--- config.mk ---
export PLATFORM = asap7
export DESIGN_NAME = tx_frame_scheduler
export DESIGN_NICKNAME = d
export VERILOG_FILES = /design/src/rtl/tx_frame_scheduler_pkg.sv /design/src/rtl/tx_frame_scheduler_rr_arbiter.sv /design/src/rtl/tx_frame_scheduler.sv
export SDC_FILE = /design/constraint.sdc
export NUM_CORES = 1
export LEC_CHECK = 0
export ABC_AREA = 1
export BUFFER_PORTS_ARGS = -buffer_cell BUFx2_ASAP7_75t_R
export CORE_MARGIN = 1
export CORE_UTILIZATION = 30
export CORNER = TC
export DETAILED_ROUTE_END_ITERATION = 7
export GPL_ROUTABILITY_DRIVEN = 0
export HOLD_SLACK_MARGIN = 2.0
export PLACE_DENSITY_LB_ADDON = 0.3
export SKIP_CTS_REPAIR_TIMING = 1
export SYNTH_ARGS = -nofsm -noshare
export SYNTH_HDL_FRONTEND = slang
export SYNTH_SLANG_ARGS = --single-unit
export TNS_END_PERCENT = 50
--- constraint.sdc ---
# times in ps, capacitances in fF
create_clock -name clk -period 860 [get_ports clk]
set_input_delay 43 -clock clk [delete_from_list [all_inputs] [get_ports clk]]
set_output_delay 43 -clock clk [all_outputs]
set_load 1 [all_outputs]
--- src/rtl/tx_frame_scheduler_pkg.sv ---
// rtl/tx_frame_scheduler_pkg.sv - shared types, Ethernet constants and header helpers for the TX scheduler
package defines;

    typedef struct packed {
        logic [47:0] dst;
        logic [47:0] src;
    } address;

    localparam int ETH_HDR_BYTES   = 14;
    localparam int ETH_MIN_PAYLOAD = 46;
    localparam int ETH_MAX_PAYLOAD = 1500;

    typedef enum logic [2:0] {
        ST_IDLE,
        ST_GRANT,
        ST_LOAD,
        ST_HDR,
        ST_PAY,
        ST_IFG
    } tx_sched_state_e;

    // Header byte idx (0..13) of {dst, src, length}, most significant byte first.
    function automatic logic [7:0] hdr_byte(input address a, input logic [15:0] len,
                                            input logic [3:0] idx);
        logic [111:0] hdr;
        logic [111:0] shifted;
        hdr     = {a.dst, a.src, len};
        shifted = hdr >> (7'd104 - {idx, 3'b000});
        return shifted[7:0];
    endfunction

    function automatic logic [15:0] clamp_len(input logic [15:0] len, input int min_len,
                                              input int max_len);
        int l;
        l = {16'd0, len};
        if (l < min_len) begin
            l = min_len;
        end else if (l > max_len) begin
            l = max_len;
        end
        return l[15:0];
    endfunction

endpackage

--- src/rtl/tx_frame_scheduler_rr_arbiter.sv ---
// rtl/tx_frame_scheduler_rr_arbiter.sv - combinational round-robin arbiter, search starts at ptr and wraps
module rr_arbiter #(
    parameter int N  = 2,
    parameter int PW = (N > 1) ? $clog2(N) : 1
) (
    input  logic [N-1:0]  req,
    input  logic [PW-1:0] ptr,
    output logic [N-1:0]  gnt,
    output logic          valid
);

    int            idx;
    logic [PW-1:0] idx_w;

    always_comb begin
        gnt   = '0;
        valid = 1'b0;
        idx   = 0;
        idx_w = '0;
        for (int i = 0; i < N; i++) begin
            idx = int'(ptr) + i;
            if (idx >= N) begin
                idx = idx - N;
            end
            idx_w = PW'(idx);
            if (!valid && req[idx_w]) begin
                gnt[idx_w] = 1'b1;
                valid      = 1'b1;
            end
        end
    end

endmodule

--- src/rtl/tx_frame_scheduler.sv ---
// rtl/tx_frame_scheduler.sv - round-robin frame scheduler streaming Ethernet frames over an 8-bit stream
module tx_frame_scheduler
    import defines::*;
#(
    parameter int NUM_REQ    = 2,
    parameter int MIN_LEN    = ETH_MIN_PAYLOAD,
    parameter int MAX_LEN    = ETH_MAX_PAYLOAD,
    parameter int IFG_CYCLES = 12
) (
    input  logic                     clk,
    input  logic                     rst_n,
    input  logic [NUM_REQ-1:0]       req,
    input  address [NUM_REQ-1:0]     req_addr,
    input  logic [NUM_REQ-1:0][15:0] req_len,
    output logic [NUM_REQ-1:0]       grant,
    output logic                     address_wr,
    output address                   header_addr,
    input  address                   tx_address,
    output logic [7:0]               m_tdata,
    output logic                     m_tvalid,
    input  logic                     m_tready,
    output logic                     m_tlast,
    output logic                     busy
);

    localparam int         PW       = (NUM_REQ > 1) ? $clog2(NUM_REQ) : 1;
    localparam logic [3:0] HDR_LAST = 4'(ETH_HDR_BYTES - 1);

    tx_sched_state_e state_q, state_d;
    logic [PW-1:0]   rr_ptr_q, rr_ptr_d;
    logic [15:0]     len_q, len_d;
    logic [3:0]      hdr_cnt_q, hdr_cnt_d;
    logic [15:0]     pay_cnt_q, pay_cnt_d;
    logic [15:0]     ifg_cnt_q, ifg_cnt_d;

    logic [NUM_REQ-1:0] grant_d;
    logic               address_wr_d;
    address             header_addr_d;
    logic [7:0]         m_tdata_d;
    logic               m_tvalid_d;
    logic               m_tlast_d;

    logic [NUM_REQ-1:0] arb_gnt;
    logic               arb_valid;
    logic [PW-1:0]      win;
    logic               hs;

    rr_arbiter #(
        .N  (NUM_REQ),
        .PW (PW)
    ) u_arb (
        .req   (req),
        .ptr   (rr_ptr_q),
        .gnt   (arb_gnt),
        .valid (arb_valid)
    );

    always_comb begin
        win = '0;
        for (int i = 0; i < NUM_REQ; i++) begin
            if (arb_gnt[i]) begin
                win = PW'(i);
            end
        end
    end

    assign hs   = m_tvalid && m_tready;
    assign busy = (state_q != ST_IDLE);

    always_comb begin
        state_d       = state_q;
        rr_ptr_d      = rr_ptr_q;
        len_d         = len_q;
        hdr_cnt_d     = hdr_cnt_q;
        pay_cnt_d     = pay_cnt_q;
        ifg_cnt_d     = ifg_cnt_q;
        grant_d       = '0;
        address_wr_d  = 1'b0;
        header_addr_d = header_addr;
        m_tdata_d     = m_tdata;
        m_tvalid_d    = m_tvalid;
        m_tlast_d     = m_tlast;

        case (state_q)
            ST_IDLE: begin
                if (arb_valid) begin
                    state_d       = ST_GRANT;
                    grant_d       = arb_gnt;
                    address_wr_d  = 1'b1;
                    header_addr_d = req_addr[win];
                    len_d         = clamp_len(req_len[win], MIN_LEN, MAX_LEN);
                    rr_ptr_d      = (int'(win) == NUM_REQ - 1) ? '0 : win + 1'b1;
                end
            end
            ST_GRANT: begin
                state_d = ST_LOAD;
            end
            ST_LOAD: begin
                // tx_address now holds the pair written during GRANT.
                state_d    = ST_HDR;
                hdr_cnt_d  = '0;
                m_tvalid_d = 1'b1;
                m_tlast_d  = 1'b0;
                m_tdata_d  = hdr_byte(tx_address, len_q, 4'd0);
            end
            ST_HDR: begin
                if (hs) begin
                    if (hdr_cnt_q == HDR_LAST) begin
                        state_d   = ST_PAY;
                        pay_cnt_d = '0;
                        m_tdata_d = 8'h00;
                        m_tlast_d = (len_q == 16'd1);
                    end else begin
                        hdr_cnt_d = hdr_cnt_q + 4'd1;
                        m_tdata_d = hdr_byte(tx_address, len_q, hdr_cnt_q + 4'd1);
                    end
                end
            end
            ST_PAY: begin
                if (hs) begin
                    if (pay_cnt_q == len_q - 16'd1) begin
                        state_d    = ST_IFG;
                        ifg_cnt_d  = '0;
                        m_tvalid_d = 1'b0;
                        m_tlast_d  = 1'b0;
                        m_tdata_d  = 8'h00;
                    end else begin
                        pay_cnt_d = pay_cnt_q + 16'd1;
                        m_tdata_d = pay_cnt_d[7:0];
                        m_tlast_d = (pay_cnt_d == len_q - 16'd1);
                    end
                end
            end
            ST_IFG: begin
                // Counts clock cycles regardless of m_tready.
                if (int'(ifg_cnt_q) + 1 >= IFG_CYCLES) begin
                    state_d   = ST_IDLE;
                    ifg_cnt_d = '0;
                end else begin
                    ifg_cnt_d = ifg_cnt_q + 16'd1;
                end
            end
            default: begin
                state_d = ST_IDLE;
            end
        endcase
    end

    always_ff @(posedge clk) begin
        if (!rst_n) begin
            state_q     <= ST_IDLE;
            rr_ptr_q    <= '0;
            len_q       <= '0;
            hdr_cnt_q   <= '0;
            pay_cnt_q   <= '0;
            ifg_cnt_q   <= '0;
            grant       <= '0;
            address_wr  <= 1'b0;
            header_addr <= '0;
            m_tdata     <= 8'h00;
            m_tvalid    <= 1'b0;
            m_tlast     <= 1'b0;
        end else begin
            state_q     <= state_d;
            rr_ptr_q    <= rr_ptr_d;
            len_q       <= len_d;
            hdr_cnt_q   <= hdr_cnt_d;
            pay_cnt_q   <= pay_cnt_d;
            ifg_cnt_q   <= ifg_cnt_d;
            grant       <= grant_d;
            address_wr  <= address_wr_d;
            header_addr <= header_addr_d;
            m_tdata     <= m_tdata_d;
            m_tvalid    <= m_tvalid_d;
            m_tlast     <= m_tlast_d;
        end
    end

endmodule

--- asap7_excerpts/config.mk ---
# Excerpt of asap7/config.mk
# A value set with ?= is a default, which the design's own settings replace.
export DONT_USE_CELLS          = *x1p*_ASAP7* *xp*_ASAP7*
export DONT_USE_CELLS          += SDF* ICG*
export PLACE_DENSITY ?= 0.60
export MIN_ROUTING_LAYER       ?= M2
export MIN_CLK_ROUTING_LAYER   ?= M4
export MAX_ROUTING_LAYER       ?= M7
--- asap7_excerpts/tech.lef ---
# Excerpt of asap7/lef/asap7_tech_1x_201209.lef
LAYER M2
  TYPE ROUTING ;
  DIRECTION HORIZONTAL ;
  WIDTH 0.018 ;
  PITCH 0.045 0.036 ;
END M2
LAYER M3
  TYPE ROUTING ;
  DIRECTION VERTICAL ;
  PITCH 0.036 ;
  WIDTH 0.018 ;
END M3
LAYER M4
  TYPE ROUTING ;
  DIRECTION HORIZONTAL ;
  PITCH 0.048 ;
  WIDTH 0.024 ;
END M4
LAYER M5
  TYPE ROUTING ;
  DIRECTION VERTICAL ;
  PITCH 0.048 ;
  WIDTH 0.024 ;
END M5
LAYER M6
  TYPE ROUTING ;
  DIRECTION HORIZONTAL ;
  PITCH 0.064 ;
  WIDTH 0.032 ;
END M6
LAYER M7
  TYPE ROUTING ;
  DIRECTION VERTICAL ;
  PITCH 0.064 ;
  WIDTH 0.032 ;
  TYPE ROUTING ;
  DIRECTION VERTICAL ;
END M7
# Excerpt of asap7/lef/asap7sc7p5t_28_R_1x_220121a.lef
SITE asap7sc7p5t
  CLASS CORE ;
  SIZE 0.054 BY 0.270 ;
END asap7sc7p5t
--- asap7_excerpts/setRC.tcl ---
# Excerpt of asap7/setRC.tcl
# kohm/um and fF/um, for estimates until the routed wires are extracted.
set_layer_rc -layer M2 -resistance 4.62311E-02 -capacitance 1.84542E-01
set_layer_rc -layer M3 -resistance 3.63251E-02 -capacitance 1.53955E-01
set_layer_rc -layer M4 -resistance 2.03083E-02 -capacitance 1.89434E-01
set_layer_rc -layer M5 -resistance 1.93005E-02 -capacitance 1.71593E-01
set_layer_rc -layer M6 -resistance 1.18619E-02 -capacitance 1.76146E-01
set_layer_rc -layer M7 -resistance 1.25311E-02 -capacitance 1.47030E-01
set_wire_rc -signal -resistance 3.23151E-02 -capacitance 1.73323E-01
set_wire_rc -clock -resistance 5.13971E-02 -capacitance 1.44549E-01
--- asap7_excerpts/cells.lib ---
/* Parts of the Liberty data used for synthesis and timing (excerpt, values as in the source). It
   holds, for a selection of cell families, the type with the most instances after synthesis (run
   1). Some cells of the worst setup path after layout (run 1) are included. Delay tables are given
   for some arcs of that path. Units and nominal conditions, the same in each file, are given once.
   Other cells, attributes and tables are omitted. */
/* asap7/lib/NLDM/asap7sc7p5t_AO_RVT_TT_nldm_211120.lib.gz */
library (asap7sc7p5t_AO_RVT_TT_nldm_211120) {
  delay_model : table_lookup;
  capacitive_load_unit (1,ff);
  leakage_power_unit : "1pW";
  time_unit : "1ps";
  voltage_unit : "1V";
  input_threshold_pct_fall : 50;
  input_threshold_pct_rise : 50;
  nom_temperature : 25;
  nom_voltage : 0.7;
  output_threshold_pct_fall : 50;
  output_threshold_pct_rise : 50;
  slew_lower_threshold_pct_fall : 10;
  slew_lower_threshold_pct_rise : 10;
  slew_upper_threshold_pct_fall : 90;
  slew_upper_threshold_pct_rise : 90;
  operating_conditions (PVT_0P7V_25C) {
    process : 1;
    temperature : 25;
    voltage : 0.7;
  }
  cell (AO21x1_ASAP7_75t_R) {
    area : 0.08748;
    leakage_power () {
      value : 121.333;
    }
    pin (Y) {
      direction : output;
      function : "(A1 * A2) + (B)";
    }
    pin (A1) {
      direction : input;
      capacitance : 0.556025;
    }
    pin (A2) {
      direction : input;
      capacitance : 0.57002;
    }
    pin (B) {
      direction : input;
      capacitance : 0.570737;
    }
  }
}
/* asap7/lib/NLDM/asap7sc7p5t_INVBUF_RVT_TT_nldm_220122.lib.gz */
library (asap7sc7p5t_INVBUF_RVT_TT_nldm_211120) {
  lu_table_template (delay_template_7x7_x1) {
    variable_1 : input_net_transition;
    variable_2 : total_output_net_capacitance;
  }
  cell (INVx1_ASAP7_75t_R) {
    area : 0.04374;
    leakage_power () {
      value : 51.1588;
    }
    pin (Y) {
      direction : output;
      function : "!A";
      timing () {
        related_pin : "A";
        timing_sense : negative_unate;
        timing_type : combinational;
        cell_rise (delay_template_7x7_x1) {
          index_1 ("5, 10, 20, 40, 80, 160, 320");
          index_2 ("0.72, 1.44, 2.88, 5.76, 11.52, 23.04, 46.08");
          values ( \
            "6.90715, 9.84125, 15.5755, 26.9756, 49.6911, 95.0852, 185.841", \
            "8.69936, 11.6159, 17.3129, 28.738, 51.4415, 96.774, 187.526", \
            "11.5932, 15.2686, 21.1646, 32.4575, 55.0418, 100.506, 191.151", \
            "15.6899, 20.6986, 28.2361, 39.9619, 62.513, 107.798, 198.791", \
            "21.0838, 28.1233, 38.7407, 54.3196, 77.9532, 123.03, 213.516", \
            "28.5652, 38.3047, 53.061, 74.7708, 106.1, 154.007, 243.749", \
            "38.8422, 52.0426, 72.259, 102.852, 146.785, 210.057, 305.864" \
          );
        }
      }
    }
    pin (A) {
      direction : input;
      capacitance : 0.619928;
    }
  }
}
/* asap7/lib/NLDM/asap7sc7p5t_OA_RVT_TT_nldm_211120.lib.gz */
library (asap7sc7p5t_OA_RVT_TT_nldm_211120) {
  cell (OA21x2_ASAP7_75t_R) {
    area : 0.10206;
    leakage_power () {
      value : 177.822;
    }
    pin (Y) {
      direction : output;
      function : "(A1 * B) + (A2 * B)";
    }
    pin (A1) {
      direction : input;
      capacitance : 0.554684;
    }
    pin (A2) {
      direction : input;
      capacitance : 0.584891;
    }
    pin (B) {
      direction : input;
      capacitance : 0.572654;
    }
  }
}
/* asap7/lib/NLDM/asap7sc7p5t_SIMPLE_RVT_TT_nldm_211120.lib.gz */
library (asap7sc7p5t_SIMPLE_RVT_TT_nldm_211120) {
  lu_table_template (delay_template_7x7_x1) {
    variable_1 : input_net_transition;
    variable_2 : total_output_net_capacitance;
  }
  cell (NAND2x1_ASAP7_75t_R) {
    area : 0.08748;
    pin (Y) {
      direction : output;
      function : "(!A) + (!B)";
      timing () {
        related_pin : "A";
        timing_sense : negative_unate;
        timing_type : combinational;
        cell_fall (delay_template_7x7_x1) {
          index_1 ("5, 10, 20, 40, 80, 160, 320");
          index_2 ("0.72, 1.44, 2.88, 5.76, 11.52, 23.04, 46.08");
          values ( \
            "7.47976, 9.5856, 13.7298, 21.9732, 38.4309, 71.3278, 137.124", \
            "8.81233, 10.9406, 15.108, 23.3538, 39.8414, 72.7334, 138.525", \
            "10.6367, 13.1409, 17.5877, 25.8649, 42.3261, 75.2554, 141.041", \
            "13.2224, 16.3091, 21.5071, 30.6774, 47.2905, 80.2345, 145.816", \
            "16.2852, 20.5129, 27.1652, 38.1793, 56.6533, 89.7456, 155.222", \
            "19.0939, 25.0875, 34.4201, 48.9438, 71.4605, 108.493, 174.931", \
            "19.7212, 28.5903, 42.0332, 62.3251, 92.2146, 137.981, 212.166" \
          );
        }
      }
    }
    pin (A) {
      direction : input;
      capacitance : 0.990183;
    }
    pin (B) {
      direction : input;
      capacitance : 0.990331;
    }
  }
  cell (NOR2x1_ASAP7_75t_R) {
    area : 0.08748;
    pin (Y) {
      direction : output;
      function : "(!A * !B)";
      timing () {
        related_pin : "A";
        timing_sense : negative_unate;
        timing_type : combinational;
        cell_rise (delay_template_7x7_x1) {
          index_1 ("5, 10, 20, 40, 80, 160, 320");
          index_2 ("0.72, 1.44, 2.88, 5.76, 11.52, 23.04, 46.08");
          values ( \
            "9.49606, 12.3667, 18.0219, 29.2492, 51.6506, 96.4158, 185.878", \
            "11.0345, 13.9278, 19.6124, 30.8605, 53.2708, 98.0424, 187.542", \
            "13.4771, 16.6966, 22.4117, 33.688, 56.1423, 100.93, 190.424", \
            "16.7342, 20.6124, 27.3509, 39.1046, 61.6119, 106.296, 196.011", \
            "20.8504, 25.9927, 34.468, 48.3573, 72.3288, 116.989, 206.751", \
            "25.2769, 32.434, 43.7216, 61.7229, 90.5384, 138.6, 228.136", \
            "29.8446, 39.6717, 55.2448, 79.5158, 115.908, 174.668, 271.132" \
          );
        }
      }
    }
    pin (A) {
      direction : input;
      capacitance : 1.00136;
    }
    pin (B) {
      direction : input;
      capacitance : 1.01718;
    }
  }
}
## Cells and area after synthesis (run 1), for the excerpt's cell types

Cells by type:

| cell | count | area (µm²) |
|---|---|---|
| OA21x2 | 223 | 22.759 |
| INVx1 | 192 | 8.398 |
| AO21x1 | 177 | 15.484 |
| NAND2x1 | 89 | 7.786 |
| NOR2x1 | 75 | 6.561 |
| types not in the excerpt (31) | 626 | 94.930 |
| all cells | 1382 | 155.919 |

## Cell delays on the worst setup path of the routed design (run 1)

With extracted wires. A load is pins plus wire; the timer also models wire resistance, so a delay can differ from the table's value at that load.

| start of the path | value |
|---|---|
| kind | register -> register |
| launch clock arrival | 81.7 ps |

Arcs:

| cell | timing arc | edges | wire delay to the input (ps) | input transition (ps) | fanout | load capacitance (fF) | cell delay (ps) | output arrival (ps) |
|---|---|---|---|---|---|---|---|---|
| DFFHQNx1 | CLK->QN | rise->fall | 0.0 | 13.7 | 11 | 7.30 | 79.5 | 161.2 |
| NOR2x1 | A->Y | fall->rise | 0.3 | 65.5 | 34 | 24.56 | 116.4 | 277.9 |
| NOR2x1 | A->Y | rise->fall | 1.0 | 228.3 | 7 | 5.78 | 79.6 | 358.4 |
| NAND2x1 | B->Y | fall->rise | 0.5 | 89.3 | 3 | 2.91 | 42.6 | 401.5 |
| NAND2x1 | A->Y | rise->fall | 0.2 | 48.4 | 15 | 13.08 | 52.5 | 454.2 |
| INVx1 | A->Y | fall->rise | 2.5 | 92.8 | 17 | 12.93 | 87.6 | 544.3 |
| OA21x2 | A1->Y | rise->rise | 0.6 | 129.6 | 1 | 1.38 | 45.4 | 590.3 |
| OAI21x1 | B->Y | rise->fall | 0.1 | 15.0 | 1 | 1.09 | 12.3 | 602.7 |
| NAND2x1 | A->Y | fall->rise | 0.1 | 26.4 | 1 | 0.72 | 17.5 | 620.3 |
| AO21x1 | A1->Y | rise->rise | 0.1 | 17.1 | 1 | 0.60 | 18.8 | 639.2 |
| OA21x2 | A1->Y | rise->rise | 0.0 | 11.4 | 1 | 0.59 | 20.8 | 660.1 |

| at the end point | value |
|---|---|
| data arrival time | 660.1 ps |
| data required time | 927.2 ps |
| setup slack | 267.1 ps |

==> flow_summary.ini, run 1 <==
[run_status]
status = finished clean

[grt]
grt_start_max_net_pins = 90
grt-ovfl-total = 0
grt_pass1_vias = 12520
grt.total_usage_pct = 8.886
grt_pass1_wl_microns = 6888

[yosys]
ys_warn_count = 1
synth_area_leader_cell = DFFHQNx1
ys_types = 36
synth_area_leaders = DFFHQNx1 (28%), OA21x2 (15%), AO21x1 (9.9%)
synth_seq_cells = 148
syn_area_per_cell_sq_um = 0.1128
ys_seq_area_share_pct = 27.68
yosysTopAreaCellShare_pct = 27.68
synth_nets = 1707
syn_area_sq_um = 155.9
postSynthCellCount = 1382

[finish]
area_growth_pct = 25.25
drive_above_1_share_pct = 51.44
stdcell_count = 1939
antenna_cells = 0
utilization_pct = 37.87
layout_commonest_cell = BUFx2
layout_common_cells = BUFx2 (434), OA21x2 (223), INVx1 (190), AO21x1 (177), DFFHQNx1 (148)
layout.nets = 2083

[place]
dp_hpwl_microns = 3667
placed_cells = 1906
port_buffers = 434

[clock_network]
cts_max_level = 4
tritoncts = done
clockBufferDepth = 2
root_buffer = BUFx8
clkTransAtPathRegs_ps = 14
cts.sinks = 148
tritoncts.num_buffers = 17
clkLatencyLatePin_ps = 83

[timing]
worstMarginPinSlew_ps = 308.2
hold_ws_ps = 2.903
fin_crit_ps = 592.9
hold_viol_final = 0
tns_ps = 0
setup_violations = 0
skew_ps = 8.572
slew_violations = 0
fin_crit_sh_pct = 68.95
slew_headroom_pct = 3.694
fmax_ghz = 1.687
rsz0062_at_grt = false

[routing]
vias = 13150
drt_iter0_markers = 269
ant_nets = 0
wl_m4_microns = 648
firstDrtPassIters = 4
drc_errors = 0
post_drt_wl_per_cell_microns = 2.365
drt-total-wl_microns = 4586
m3WireLength_microns = 1951
viasPerCell = 6.782
routedLengthm2_microns = 1763

[die]
chipHeight_microns = 24.80
initial_utilization_pct = 30.24
coreArea_sq_um = 515.6
num_rows = 84
io_pins = 435
die_area_sq_um = 614.9
fp.dieW_microns = 24.80

[setup_path]
start_kind = register
criticalPathCategory = register to register
arrival_ps = 660
critPathCaptureType = register
cp_max_fo = 34
worstPathRequired_ps = 927

[run]
cap_violations = 0

[pwr]
power_density_mw_per_mm2 = 7072
ir_drop_mv = 1.635
power.leakage_nw = 177.7
power_w = 0.001381

[worst_hold_path]
hp-class = input port to register
==> final cells by class <==
type / count / area [sq um]
fill: 2531 / 320.3
multi-input combinational: 952 / 97.57
sequential: 148 / 43.16
timing repair buffer: 443 / 32.60
inverter: 196 / 8.719
clock buffer: 18 / 5.511
tap: 168 / 4.899
clock inverter: 14 / 2.829
==> state kept, by name, indices dropped and copies added, names as in the netlist <==
register	count
m_tdata	8
header_addr	96
address_wr	1
ifg_cnt_q	4
m_tlast	1
len_q	11
state_q	3
pay_cnt_q	16
rr_ptr_q	1
grant	2
hdr_cnt_q	4
m_tvalid	1
==> metal layers <==
layer / GRT usage [%] / part of all wire (%) / vias up
M1: - / - / 5284
M2: 19.22 / 38 / 6808
M3: 15.92 / 43 / 860
M4: 5.524 / 14 / 198
M5: 3.183 / 4.9 / 0
M6: 0 / 0 / 0
M7: 0 / 0 / -
==> Yosys cell counts <==
cell type,number
BUFx2,81
NAND2x2,12
AND2x4,4
OR4x1,5
XOR2x2,33
BUFx4,1
AO221x1,2
NAND2x1,89
AO21x1,177
AOI221x1,7
AO32x1,1
OA22x2,3
AND4x1,2
BUFx3,1
INVx1,192
AOI22x1,6
XOR2x1,1
OA21x2,223
NOR2x1,75
OAI21x1,49
AO22x1,27
DFFHQNx1,148
NOR3x1,5
AOI21x1,40
OR2x2,5
AND3x1,11
AND2x2,133
AOI211x1,1
OR3x1,11
OA211x2,6
NAND3x1,13
INVx2,3
BUFx6f,3
NOR2x2,9
INVx4,1
XNOR2x2,2
==> per-stage QoR <==
| step | setup WS [ps] | area, sq um |
|---|---|---|
| floorplan | 450.6 | 155.9 |
| global placement | 285.2 | 186.6 |
| detailed placement | 276.2 | 186.9 |
| CTS | 271.8 | 195.2 |
| global route | 247.8 | 195.3 |
| finish | 267.1 | 195.3 |
==> power by group <==
part           leakage (nW)  internal (W)  total [W]  switching, W
clock                  10.8      0.000148   0.000258      0.000110
sequential             33.2      0.000302   0.000333     0.0000306
combinational           134      0.000405   0.000791      0.000386
==> logic make-up after synthesis <==
family | synth area share, %
buf+inv | 9.744
flops | 27.68
compound gates | 36.04
simple gates | 22.83
xor+xnor | 3.712
==> worst paths after layout <==
check,from,slack [ps],cells past startpoint,to
worst max-delay path,hdr_cnt_q[0],267,10,m_tdata[5]
worst min-delay path,req_len[22],3,5,len_q[6]
worst max register to register,hdr_cnt_q[0],267,10,m_tdata[5]
worst min register to register,ifg_cnt_q[0],69,2,ifg_cnt_q[0]
==> critical path: stages, from the launching register on <==
cell	delay [ps]
DFFHQNx1	80
NOR2x1	116
NOR2x1	80
NAND2x1	43
NAND2x1	53
INVx1	88
OA21x2	45
OAI21x1	12
NAND2x1	18
AO21x1	19
OA21x2	21
(Power assumes the default switching activity.)
==> inputs of run 2 (changes only) <==
--- a/config.mk
+++ b/config.mk
@@ -5,7 +5,7 @@
 export SDC_FILE = /design/constraint.sdc
 export NUM_CORES = 1
 export LEC_CHECK = 0
-export ABC_AREA = 1
+export ABC_AREA = 0
 export BUFFER_PORTS_ARGS = -buffer_cell BUFx2_ASAP7_75t_R
 export CORE_MARGIN = 1
 export CORE_UTILIZATION = 30
==> constraint.sdc (replaced) <==
# times in ps, capacitances in fF
create_clock -name clk -period 563 [get_ports clk]
set_input_delay 28.15 -clock clk [delete_from_list [all_inputs] [get_ports clk]]
set_output_delay 28.15 -clock clk [all_outputs]
set_load 1 [all_outputs]
==> run 2 against run 1 <==
Against the previous run:
- clock power grew 57%
- total power rose by 27%
- count of clock-buffer cells in the layout up 2
- largest power group unchanged
- first-iteration DRC count increased by 7.8%
- highest routed layer is now M6
- critical endpoint is now pay_cnt_q[11]
- critical path type unchanged
- flip-flop and latch count did not move
- critical path depth shrank 3
- register-to-register slack worse by 170 ps
==> flow_summary.ini, run 2 <==
[run_status]
status = finished clean

[yosys]
ys_types = 40
async_reset_ff_share_pct = 0
synth_nets = 1700
synth_common_cells = INVx1 (191), DFFHQNx1 (148), OA211x2 (148)
synth_area_leaders = DFFHQNx1 (28%), OA211x2 (11%), AO21x1 (7.9%)
synth_seq_cells = 148
postSynthCellCount = 1375
ys_seq_area_share_pct = 27.59
yosysMostFrequentCell = INVx1
ys.flop_type = DFFHQNx1
syn_area_per_cell_sq_um = 0.1138
synth_area_leader_cell = DFFHQNx1
ys_warn_count = 1
syn_area_sq_um = 156.4
yosysTopAreaCellShare_pct = 27.59

[finish]
postLayoutCellArea_sq_um = 194.4
layout_common_cells = BUFx2 (446), INVx1 (191), OA211x2 (148), DFFHQNx1 (147), AO21x1 (139)
top_regs = header_addr (96), pay_cnt_q (16), len_q (11)
layout.nets = 2057
layout_commonest_cell = BUFx2
largest_reg_flops = 96
n_fill_cell = 2598
largest-register = header_addr
utilization_pct = 37.62
area_growth_pct = 24.29
drive_above_1_share_pct = 50.26
antenna_cells = 0

[die]
num_rows = 84
io_pins = 435
die_area_sq_um = 616.7
initial_utilization_pct = 30.26
coreArea_sq_um = 516.8
fp.dieW_microns = 24.83
chipHeight_microns = 24.83

[setup_path]
criticalPathCategory = register to register
cp_slowest_stage_delay_ps = 96
worstPathCellList = AND4x2, XNOR2x2, AO22x1, OR5x1, OA31x2, OA211x2, AO32x1
worstPathRequired_ps = 632
start_kind = register
critPathSlowestCell = AND4x2
critPathCaptureType = register
cp_max_fo = 22
arrival_ps = 538

[routing]
drc_errors = 0
viasPerCell = 7.393
ant_nets = 0
drt-total-wl_microns = 4778
post_drt_wl_per_cell_microns = 2.498
firstDrtPassIters = 4
vias = 14140
drt_iter0_markers = 290

[grt]
grt_pass1_wl_microns = 7211
grt_start_max_net_pins = 105
grt-ovfl-total = 0
grt_pass1_vias = 13210
grt.total_usage_pct = 9.219

[clock_network]
cts.sinks = 148
tritoncts = done
clockBufferDepth = 2
clkLatencyLatePin_ps = 82
cts_max_level = 4
root_buffer = BUFx8
tritoncts.num_buffers = 17
clkTransAtPathRegs_ps = 14

[pwr]
power_density_mw_per_mm2 = 9015
power_frac_clock_pct = 23.1
comb_power_share_pct = 46.4
internal_power_w = 0.001161
power.leakage_nw = 172.2
p_seq_share_pct = 30.5
p_switching_w = 0.0005916
ir_drop_mv = 2.848
p_sw_share_pct = 33.75

[timing]
worstMarginPinSlew_ps = 311.9
hold_ws_ps = 4.088
setup_violations = 0
skew_ps = 9.858
fin_crit_sh_pct = 83.41
rsz0062_at_grt = false
fin_crit_ps = 469.6
fmax_ghz = 2.130
tns_ps = 0
slew_violations = 0
slew_headroom_pct = 2.522
hold_viol_final = 0

[place]
dp_hpwl_microns = 3707
place_area_sq_um = 185.3
port_buffers = 434

[worst_hold_path]
hp-class = input port to register

[run]
cap_violations = 0
## run 2: cell types whose count changed after synthesis, moves of 49 or more
| cell | delta |
|---|---|
| OR2x2 | +105 |
| AND3x1 | +125 |
| AND2x2 | -106 |
| NOR2x1 | -49 |
| OA21x2 | -182 |
| OA211x2 | +142 |
## run 2: cell families after synthesis
family                 share of synthesized area, %
flip-flops                                    27.59
AND/OR/NAND/NOR                               25.33
AO/OA/AOI/OAI                                 31.92
XOR/XNOR                                      3.999
buffers and inverters                         11.17
## run 2: area by class of cell
| cell class | count | area (sq um) | share of cell area, % |
|---|---|---|---|
| Timing Repair Buffer | 459 | 34.00 | 17.49 |
| Clock inverter | 12 | 2.100 | 1.080 |
| Inverter | 191 | 8.354 | 4.297 |
| Tap cell | 168 | 4.899 | 2.520 |
| Clock buffer | 20 | 6.065 | 3.120 |
| Multi-Input combinational cell | 915 | 95.82 | 49.29 |
| Sequential cell | 148 | 43.17 | 22.21 |
## run 2: final timing paths
check                   to  slack [ps]  cells after the start   startpoint
min reg2reg     m_tdata[1]          59                      1   m_tdata[1]
min               len_q[3]           4                      4  req_len[19]
max          pay_cnt_q[11]          93                      7     len_q[0]
max reg2reg  pay_cnt_q[11]          93                      7     len_q[0]
## run 2: critical path: cells and delay by family, from the launching register on
| family | cells | cell delay [ps] |
|---|---|---|
| compound gates | 4 | 164 |
| xor+xnor | 1 | 52 |
| flops | 1 | 84 |
| simple gates | 2 | 152 |
## run 2: through the flow
stage	std cells	setup WS, ps	total power [W]
detailed placement	1868	102.5	0.001358
floorplan	1375	178.0	0.001167
CTS	1900	97.40	0.001761
global route	1913	81.33	0.001820
finish	1913	93.42	0.001753
global placement	1868	106.9	0.001356
## run 2: layer usage
metal,part of all wire [%],wire length (microns),GRT usage [%]
M2,38,1803,20.21
M3,41,1980,15.90
M4,15,735,5.970
M5,5.4,257,3.603
M6,0.042,2,0
M7,0,0,0
## run 2: power by group through the flow
stage,logic [W],registers [W],clock network [W]
floorplan,0.000637,0.000530,0
global placement,0.000811,0.000545,0
detailed placement,0.000812,0.000545,0
CTS,0.000816,0.000536,0.000409
global route,0.000858,0.000540,0.000421
finish,0.000813,0.000535,0.000404
